[src/rtl/hex_page_scheduler.sv]
// hex_page_scheduler: shares the 7-segment display among NUM_REQ requesters, rotating on a tick-based dwell (AUTO) or on next_pulse (MANUAL).
// Define HEX_SCHED_BLANK_EN to insert a one-tick blank gap on every grant change.
module hex_page_scheduler #(
    parameter int          NUM_REQ    = 4,
    parameter int          IDX_W      = 2,
    parameter int          DATA_W     = 16,
    parameter logic [24:0] TICK_MAX   = 25'd24999999,
    parameter int          HOLD_TICKS = 4
) (
    input  logic                      clk,
    input  logic                      rst_n,
    input  logic [NUM_REQ-1:0]        req,
    input  logic [NUM_REQ*DATA_W-1:0] data,
    input  logic                      mode_sel,
    input  logic                      next_pulse,
    output logic [NUM_REQ-1:0]        grant,
    output logic [IDX_W-1:0]          grant_idx,
    output logic [DATA_W-1:0]         disp_data,
    output logic                      disp_valid,
    output logic                      tick
);
    localparam int HW = HOLD_TICKS > 1 ? $clog2(HOLD_TICKS) : 1;
    typedef enum logic [1:0] {IDLE, SHOW, BLANK} state_t;
    state_t           state, state_n;
    logic [24:0]      div;
    logic [HW-1:0]    hold, hold_n;
    logic [IDX_W-1:0] last_idx, idx_n, base, nidx;
    logic             found, mode_q, drop, expiry, adv;
    // Circular search starting just after b; b itself is considered last.
    function automatic logic [IDX_W:0] find(input logic [NUM_REQ-1:0] r, input logic [IDX_W-1:0] b);
        int j;
        find = '0;
        for (int k = NUM_REQ; k >= 1; k--) begin
            j = (int'(b) + k) % NUM_REQ;
            if (r[j]) find = {1'b1, IDX_W'(j)};
        end
    endfunction
    assign tick = div == TICK_MAX;
    assign base = state == IDLE ? last_idx : grant_idx;
    assign {found, nidx} = find(req, base);
    assign drop = state == SHOW && !req[grant_idx];
    // A mode change in either direction blocks expiry; next_pulse counts if either side of the change is MANUAL.
    assign expiry = !mode_sel && !mode_q && tick && hold == HW'(HOLD_TICKS - 1);
    assign adv = drop || expiry || (next_pulse && (mode_sel || mode_q));
    assign grant = state == SHOW ? {{(NUM_REQ-1){1'b0}}, 1'b1} << grant_idx : '0;
    always_comb begin
        state_n = state;
        idx_n = grant_idx;
        hold_n = '0;
        case (state)
            IDLE: begin
                if (found) begin
                    state_n = SHOW;
                    idx_n = nidx;
                end
            end
            SHOW: begin
                hold_n = (adv || mode_sel || mode_q) ? '0 : hold + HW'(tick);
                if (adv) begin
                    idx_n = found ? nidx : grant_idx;
`ifdef HEX_SCHED_BLANK_EN
                    state_n = !found ? IDLE : (nidx != grant_idx ? BLANK : SHOW);
`else
                    state_n = found ? SHOW : IDLE;
`endif
                end
            end
`ifdef HEX_SCHED_BLANK_EN
            BLANK: begin
                if (tick) begin
                    state_n = (req[grant_idx] || found) ? SHOW : IDLE;
                    idx_n = (req[grant_idx] || !found) ? grant_idx : nidx;
                end
            end
`endif
            default: state_n = IDLE;
        endcase
    end
    always_ff @(posedge clk or negedge rst_n) begin
        if (!rst_n) begin
            state <= IDLE;
            div <= '0;
            hold <= '0;
            grant_idx <= '0;
            last_idx <= IDX_W'(NUM_REQ - 1);
            disp_data <= '0;
            disp_valid <= 1'b0;
            mode_q <= 1'b0;
        end else begin
            state <= state_n;
            div <= tick ? '0 : div + 25'd1;
            hold <= hold_n;
            grant_idx <= idx_n;
            last_idx <= state == IDLE ? last_idx : grant_idx;
            disp_valid <= state == SHOW && state_n == SHOW;
            disp_data <= (state == SHOW && state_n == SHOW) ? data[grant_idx*DATA_W +: DATA_W] : '0;
            mode_q <= mode_sel;
        end
    end
endmodule
[config.mk]
export PLATFORM = asap7
export DESIGN_NAME = hex_page_scheduler
export DESIGN_NICKNAME = d
export VERILOG_FILES = /design/src/rtl/hex_page_scheduler.sv
export SDC_FILE = /design/constraint.sdc
export NUM_CORES = 1
export LEC_CHECK = 0
export BUFFER_PORTS_ARGS = -buffer_cell BUFx3_ASAP7_75t_R
export CORE_AREA = 1 1 9.3 11.1
export CORNER = BC
export CTS_CLUSTER_SIZE = 10
export DETAILED_ROUTE_END_ITERATION = 10
export DIE_AREA = 0 0 10.3 12.1
export PLACE_DENSITY = 0.9
export SLEW_MARGIN = 5
export SYNTH_ARGS = -nofsm -noshare
export SYNTH_HDL_FRONTEND = slang
export SYNTH_SLANG_ARGS = --single-unit
[constraint.sdc]
# times in ps, capacitances in fF
create_clock -name clk -period 320 [get_ports clk]
set_input_delay 64 -clock clk [delete_from_list [all_inputs] [get_ports clk]]
set_output_delay 64 -clock clk [all_outputs]
set_load 1 [all_outputs]
After elaboration in Yosys (flattened, before gate mapping) --
Cells that the tools add are included.
Cells by class: div/mod/pow operators 0, add/subtract/negate cells 6, shift-type cells 2, bitwise logic cells 4, $mul 0, equal/unequal tests 5, muxes and demuxes 31, reductions and logical operators 21, order comparisons 5
Operators by type and width (count):
- indexed part select 64 x 7 -> 16 bit | 1
- adder 25 x 1 -> 25 bit (second input constant) | 1
- == test 25 bit (second input constant) | 1
- two-way mux 25 bit | 1
- < comparator 3 x 4 -> 1 bit (second input constant) | 4
- two-way mux 16 bit | 1
- two-way mux 2 bit | 7
- two-way mux 3 bit | 4
- binary-select mux 1 bit (select 2 bit) | 5
- two-way mux 1 bit | 10
- case mux 2 bit (2 select lines) | 2
- OR reduction 2 bit | 4
- logical AND 1 bit | 6
- logical OR 1 bit | 5
- adder 2 x 1 -> 2 bit (second input constant) | 2
- adder 2 bit (second input constant) | 2
- bitwise AND 1 bit (first input constant) | 4
- == test 2 x 1 -> 1 bit (second input constant) | 2
- two-way mux 4 bit | 1
- left shift 1 x 2 -> 4 bit (first input constant) | 1
- zero test 1 bit | 3
- < comparator 2 x 3 -> 1 bit (second input constant) | 1
- adder 2 x 1 -> 2 bit | 1
- == test 2 bit (second input constant) | 1
- other kinds (4) | 4
Word-level totals: latch bits 0, word-level logic and storage cells 82, ROM bits 0, output and inout port bits 24, bits in writable memories 0, memories kept 0, register bits after elaboration 51

Depth between registers and ports, before layout --
Gate-level depths: netlist of the first run.
depth in word-level cells 18, mapped depth 8, depth with buffers taken out 7

Worst setup path after synthesis of the first run --
Ideal clock, no wire load.
path kind reg2out, from reg div[0], to out tick, stages on the path, launching flop included 7, data required time 256.0 ps, buffers on the path 2, data arrival time 195.0 ps, setup slack 61.0 ps, cells stage by stage DFFASRHQNx1 OR4x1 OR3x2 OR5x1 BUFx3 BUFx2 INVx1
Between the ends: cells in the longest elaborated chain, start to end 1
Ends and longest elaborated chain:
- start, declared | RTL line 25 | logic [24:0] div;
- start signal, assigned | RTL line 91 | div <= tick ? '0 : div + 25'd1;
- == test 25 bit | RTL line 38 | assign tick = div == TICK_MAX;
- end, declared | RTL line 20 | output logic tick
No other way between the ends.

Final worst setup path of the first run --
Same ends and word-level chain as after synthesis.

==> summary.md, run 1 <==
| Metric | Value |
|---|---|
| Status | completed |
| R2r setup slk | roughly 54 ps |
| Unrepaired setup endpoints after global routing | false |
| # IOs | 96 |
| Max-slew violation count | 0 |
| CTS tree | done |
| Setup TNS | 0 ps |
| Diodes inserted | 0 |
| CTS sink cnt | 50 |
| Area of the multi-input gates | just over 20 um2 |
| Crit end category | output pin |
| Yosys top cell area share | between 40 and 50% |
| Place WS | 61.8 ps |
| Fin crit period | between 300 and 400 ps |
| Die Wd | ~10 um |
| Clk Latency, worst-skew pair | about 43 ps |
| Top-count cell post-synth | AND2x2 |
| Primary FF master, synth | DFFASRHQNx1 |
| R2r worst-path depth | 6 |
| Hold Fails Final Rpt | 0 |
| Initial Util | 51.2% |
| Placed wire-length estimate | approximately 670 um |
| Gr usage total | between 8 and 9% |
| Critical path peak fanout | 6 |
| Fill cell count | between 400 and 500 |
| Fraction of registers with async set or reset after synthesis | between 90% and 100% |
| Last weighted congestion value of the routability-driven placer | 0.555 |
| Yosys warns | 1 |
| CTS hold repair buffers | 0 |
| Layout cell share with drive strength beyond 1 | ~48% |
| Area growth, synth to finish | 29.6% |
| Slew headroom | a little under three fifths |
| H-tree levels | 2 |
| Setup bufs post-CTS | 0 |
| WHS Path Cells | 1 |
| Post-route DRC | 0 |
| Yosys cell types | 26 |
| Max incr delay on CP | a little under 60 ps |
| Worst EP arrival | 242 ps |
| FF+latch area | 19.0 um2 |
| Pleak | 0.0289 uW |
| Nets | 517 |
| Pwr dens | ~17,000 nW/um2 |
| Synth area leader | DFFASRHQNx1 |
| Crit start category | flop |
| Die ar. | approximately 120 um2 |
| M4 WL | 103 um |
| Post-synth top cells | AND2x2 (51), DFFASRHQNx1 (50), AO21x1 (36) |
| Post-Route Skew | 5.10 ps |
| Vias in the first global route | between 3,000 and 4,000 |
| Grt total ovfl | 0 |
| Gate Count Post-Synth | 308 |
| Top cells by area, synth | DFFASRHQNx1 (45%), AND2x2 (11%), AO21x1 (7.5%) |
| Initial drt markers | a little under 70 |
| Post-synthesis sequential area ratio | approximately 45% |
| Final period utilization | roughly 96% |
| Max Buffers Root-to-Sink | 2 |
| Total number of vias | ~3,100 |
| Final worst setup slack | ~14 ps |
| Layout Utilization | 66.3% |
| Die height | roughly 12 um |
| Post_cts resized | 0 |
| Slew @ Worst Pin | about 140 ps |
| Synth Register Bits | 50 |
| Global-route wire length before repair | 1.36 mm |
| Final setup violating endpoints | 0 |
| Placeable core area | ~83 um2 |
| CP Cell Sequence | OR4x1, OR3x2, OR5x1, INVx1, BUFx3 |
| Port bufs | 95 |
| CP Data Required Time | approximately 260 ps |
| Clock transition at path regs | 35 ps |
| Post-route ant nets | 0 |
| Maximum VDD drop | between 4 and 5 mV |
| Via density | around 6.0 |
| Post-Route WL | just over 800 um |
| Syn Area/Cell | ~0.14 um2 |
| Hold WC Path Type | input pin to flop |
| Clk root buf | BUFx2 |
| Pin count of the biggest net entering global routing | a little over 50 |
| MaxCap Viol Count | 0 |
| M2 WL | 267 um |
| Fmax | between 3000 and 4000 MHz |
| Mapped Area | approximately 42 um2 |
| Row cnt | 37 |
| DR pass1 iterations | 2 |
| Routed len/inst | 1.57 um |
| Number of CTS-inserted buffers | 5 |
| Slowest-stage cell, CP | DFFASRHQNx1 |
| Kind of critical path | flop to output pin |
| M3 WL | about 400 um |
==> registers in the layout, summed over array words and instances (netlist names) <==
signal and cells:
mode_q 1, last_idx 2, disp_valid 1, state 1, grant_idx 2, disp_data 16, div 25, hold 2
==> worst max-delay path: cells and delay by family, from the launching register on <==
| family | cells | cell delay, ps |
|---|---|---|
| flip-flops | 1 | 59 |
| buffers and inverters | 2 | 25 |
| AND/OR/NAND/NOR | 3 | 115 |
==> metrics by stage <==
step / instance area (um2) / instances / hold WS [ps] / total power [uW]
detailed placement: 53.8 / 512 / 46.3 / 804
global placement: 53.8 / 512 / 44.5 / 798
finish: 54.7 / 520 / 15.5 / 914
floorplan: 44.4 / 357 / 38.2 / 667
CTS: 54.7 / 520 / 14.6 / 919
global route: 54.7 / 520 / 11.2 / 953
==> worst paths after layout <==
| path | from | to |
|---|---|---|
| min in group asynchronous | rst_n | disp_data[11] |
| setup reg to reg | div[0] | div[21] |
| hold / removal | mode_sel | mode_q |
| max in group asynchronous | rst_n | last_idx[1] |
| hold reg to reg | div[0] | div[0] |
| setup / recovery | div[0] | tick |
==> report_power, final <==
group | internal [uW] | switching, uW | leakage [uW] | total (uW)
combinational | 306 | 216 | 0.0228 | 521
clock | 40.8 | 79.3 | 0.000513 | 120
sequential | 255 | 17.6 | 0.00552 | 272
==> logic make-up after synthesis <==
family                 share of synthesized area, %
XOR/XNOR                                       4.97
other                                         0.104
AO/OA/AOI/OAI                                  17.6
AND/OR/NAND/NOR                                25.8
flip-flops                                     44.9
buffers and inverters                          6.66
==> cells in the final DEF (no fill, tap or decap) <==
master        synthesis  routed
OR2x2                22      22
TIEHIx1               1      50
BUFx8                 0       1
NOR2x1                2       2
OR3x2                 1       1
OAI21x1              12      12
BUFx2                15       5
AO21x1               36      36
OA211x2              18      18
AOI21x1               1       1
BUFx3                 2      99
XOR2x2               10      10
INVx3                 0       1
OR3x1                15      15
AND3x1               10      10
AOI22x1               1       1
XNOR2x1               1       1
INVx1                32      32
OR4x1                 7       7
DFFASRHQNx1          50      50
NAND2x1              11      11
OR5x1                 3       3
AND2x2               51      51
XNOR2x2               2       2
CKINVDCx5p33          0       1
AO221x1               1       1
OA222x2               1       1
OA21x2                2       2
==> area by class of cell <==
cell class	count	area share (%)
clock inverters	2	0.720
well taps	74	3.94
flip-flops and latches	50	34.6
multi-input cells	207	37.3
clock buffers	6	0.986
tie cells	50	4.00
inverters	32	2.56
repair buffers	99	15.8
==> routing by layer <==
layer	GRT usage (%)	vias to the layer above	part of all wire [%]
M1	-	1241	-
M2	16.7	1642	33
M3	16.3	203	49
M4	4.37	54	13
M5	3.08	0	5.7
M6	0	0	0
M7	0	-	0
No activity file was read; power rests on OpenSTA's default activity.
==> run 2, diff against run 1 <==
Settings changed: ABC_AREA set to 1, CORE_AREA 1 1 9.3 11.1 to 1 1 10 11.9, DIE_AREA 0 0 10.3 12.1 to 0 0 11 12.9, PLACE_DENSITY 0.9 to 0.91.
==> run 2 against run 1 <==
Net effect: die area up 14%; flip-flop and latch count unchanged; hold slack better by 2.7 ps; clock power about the same; cell area up 16%; maximum frequency up 4.4%; clock skew down 1.6 ps.
==> summary.md, run 2 <==
| Metric | Value |
|---|---|
| Status | completed (unchanged) |
| Layout cell share with drive strength beyond 1 | 34.7% (was 48.0%) |
| CP Data Required Time | 256 ps (about the same) |
| Post-route ant nets | 0 (unchanged) |
| Cell-internal power | 567 uW (was 601 uW) |
| Total number of vias | 3,683 (was 3,140) |
| Most common cell after layout, fill and taps aside | BUFx3 (unchanged) |
| Pwr dens | 15,000 nW/um2 (was 16,700 nW/um2) |
| Fill cell count | 466 (was 436) |
| Pleak | 0.0322 uW (was 0.0289 uW) |
| Port bufs | 95 (unchanged) |
| Final period utilization | 91.7% (was 95.8%) |
| Most frequent cells in the layout | BUFx3 (96), INVx1 (59), DFFASRHQNx1 (50), TIEHIx1 (50), NAND2x1 (43) (was BUFx3 (99), AND2x2 (51), DFFASRHQNx1 (50), TIEHIx1 (50), AO21x1 (36)) |
| Max-slew violation count | 0 (unchanged) |
| Top Layer Used | M5 (unchanged) |
| Area growth, synth to finish | 24.2% (was 29.6%) |
| Post-route DRC | 0 (unchanged) |
| Post-synth top cells | INVx1 (59), DFFASRHQNx1 (50), NAND2x1 (43) (was AND2x2 (51), DFFASRHQNx1 (50), AO21x1 (36)) |
| Yosys cell types | 34 (was 26) |
| Post_cts resized | 0 (unchanged) |
| R2r worst-path depth | 10 (was 6) |
| Pin count of the biggest net entering global routing | 51 (unchanged) |
| Synth Register Bits | 50 (unchanged) |
| CTS hold repair buffers | 0 (unchanged) |
| CTS sink cnt | 50 (unchanged) |
| Crit start category | flop (unchanged) |
| Sw Share | 40.8% (was 34.2%) |
| Psw | 391 uW (was 313 uW) |
| Post-synthesis sequential area ratio | 37.0% (was 44.9%) |
| Diodes inserted | 0 (unchanged) |
| Setup bufs post-CTS | 0 (unchanged) |
| Clk Latency, worst-skew pair | 43 ps (about the same) |
| WHS Path Cells | 1 (unchanged) |
| Placed wire-length estimate | 805 um (was 666 um) |
| Unrepaired setup endpoints after global routing | false (unchanged) |
| Die height | 12.9 um (was 12.1 um) |
| Final setup violating endpoints | 0 (unchanged) |
| Hold Fails Final Rpt | 0 (unchanged) |
| Top-count cell post-synth | INVx1 (was AND2x2) |
| M3 WL | 500 um (was 398 um) |
| Primary FF master, synth | DFFASRHQNx1 (unchanged) |
| Global-route wire length before repair | 1.59 mm (was 1.36 mm) |
| M2 WL | 308 um (was 267 um) |
| Crit end category | output pin (unchanged) |
| Mapped Area | 51.2 um2 (was 42.2 um2) |
| Gr usage total | 8.45% (was 8.19%) |
| Clk root buf | BUFx4 (was BUFx2) |
| Yosys top cell area share | 37.0% (was 44.9%) |
| Gate Count Post-Synth | 380 (was 308) |
| Final Non-Filler Cells | 601 (was 520) |
| Yosys warns | 1 (unchanged) |
| Via density | 6.13 (was 6.04) |
| Worst EP arrival | 230 ps (was 242 ps) |
| Slew headroom | 57.0% (was 56.9%) |
| Fraction of registers with async set or reset after synthesis | 100% (unchanged) |
| Top cells by area, synth | DFFASRHQNx1 (37%), AO22x1 (8.2%), NAND2x1 (7.3%) (was DFFASRHQNx1 (45%), AND2x2 (11%), AO21x1 (7.5%)) |
| Die Wd | 11 um (was 10.3 um) |
| Clock power frac | 12.6% (was 13.1%) |
| Layout Utilization | 65.8% (was 66.3%) |
| CTS tree | done (unchanged) |
| Number of CTS-inserted buffers | 5 (unchanged) |
| Maximum VDD drop | 5.39 mV (was 4.41 mV) |
| Nets | 592 (was 517) |
| Placeable core area | 96.8 um2 (was 82.5 um2) |
| Last weighted congestion value of the routability-driven placer | 0.550 (was 0.555) |
| Syn Area/Cell | 0.135 um2 (was 0.137 um2) |
| Kind of critical path | flop to output pin (unchanged) |
| MaxCap Viol Count | 0 (unchanged) |
| Routed len/inst | 1.60 um (was 1.57 um) |
| M4 WL | 93 um (was 103 um) |
| Vias in the first global route | 3,593 (was 3,030) |
| Fin crit period | 294 ps (was 306 ps) |
| Hold WC Path Type | input pin to flop (unchanged) |
| Largest register FFs | 25 (unchanged) |
| Register with the most flip-flops | div (unchanged) |
| Row cnt | 40 (was 37) |
| Fmax | 3410 MHz (was 3260 MHz) |
| Grt total ovfl | 0 (unchanged) |
| Slew @ Worst Pin | 138 ps (about the same) |
| Die ar. | 142 um2 (was 125 um2) |
| Comb power frac | 57.7% (was 57.1%) |
| DR pass1 iterations | 2 (unchanged) |
| Biggest regs | div x25, disp_data x16 (unchanged) |
| H-tree levels | 2 (unchanged) |
| Max Buffers Root-to-Sink | 2 (unchanged) |
| Initial drt markers | 55 (was 68) |
| Seq pwr share | 29.7% (was 29.8%) |
| Critical path peak fanout | 18 (was 6) |
| # IOs | 96 (unchanged) |
| Initial Util | 52.9% (was 51.2%) |
| Post-Route Skew | 3.49 ps (was 5.10 ps) |
| Post-Route WL | 960 um (was 814 um) |
| Inst Count DP | 593 (was 512) |
| Clock transition at path regs | 21 ps (was 35 ps) |
| Setup TNS | 0 ps (unchanged) |
| Synth area leader | DFFASRHQNx1 (unchanged) |
-- run 2: cell types whose count changed after synthesis, sizes merged, moves of 24 or more --
cell   change
AND2      -43
AO22      +32
NOR2      +47
AO21      -31
NAND2     +47
INV       +34
OA21      +24
-- run 2: worst max-delay path, stage by stage (launching register included) --
cell and delay [ps]:
DFFASRHQNx1 80, NOR2x1 57, AND2x2 31, BUFx3 13
-- run 2: final cells by class --
cell class | instances | area (um2) | share of cell area [%]
multi-input cells | 251 | 27.8 | 43.6
flip-flops and latches | 50 | 19.0 | 29.8
repair buffers | 96 | 8.40 | 13.2
inverters | 66 | 3.28 | 5.15
well taps | 80 | 2.33 | 3.66
tie cells | 50 | 2.19 | 3.44
clock buffers | 7 | 0.656 | 1.03
clock inverters | 1 | 0.0729 | 0.115
-- run 2: logic make-up (layout without fill, tap and decap cells) --
kind of cell	Yosys count	count (layout)	share of synthesized area [%]
AOI/OAI and AO/OA	96	96	21.8
xor gates and xnor gates	12	12	3.81
buffers and inverters	78	170	8.71
DFF	50	50	37.0
other	1	50	0.0854
and+or+nand+nor	143	143	28.6
-- run 2: metal layers --
| layer | vias to the layer above | global-route usage, % |
|---|---|---|
| M6 | 0 | 0 |
| M4 | 67 | 3.38 |
| M2 | 1954 | 16.2 |
| M1 | 1449 | - |
| M7 | - | 0 |
| M3 | 213 | 18.9 |
| M5 | 0 | 2.59 |
-- run 2: path summary, 6_finish.rpt --
| check | start | endpoint | slack (ps) |
|---|---|---|---|
| worst min register to register | div[0] | div[0] | 40 |
| worst max-delay path | grant_idx[0] | grant[3] | 26 |
| worst min-delay path | mode_sel | mode_q | 18 |
| worst max register to register | state[0] | grant_idx[0] | 71 |
| min in group asynchronous | rst_n | div[13] | 25 |
| max in group asynchronous | rst_n | last_idx[1] | 234 |
-- run 2: power by group through the flow --
stage / sequential, uW / clock [uW] / combinational, uW
2_1_floorplan: 270 / 0 / 440
3_3_place_gp: 289 / 0 / 548
3_5_place_dp: 290 / 0 / 555
4_1_cts: 285 / 122 / 555
5_1_grt: 287 / 129 / 581
6_report: 284 / 121 / 553
-- run 2: through the flow --
stage                     cell area, um2  hold WS [ps]  setup WS, ps  power [uW]
after floorplan                     53.4          38.2           113         710
after global placement              62.9          40.3          78.1         838
after detailed placement            62.9          41.0          74.6         846
after CTS                           63.7          17.4          28.1         962
after global routing                63.7          15.9          19.0         997
final                               63.7          18.2          26.4         958
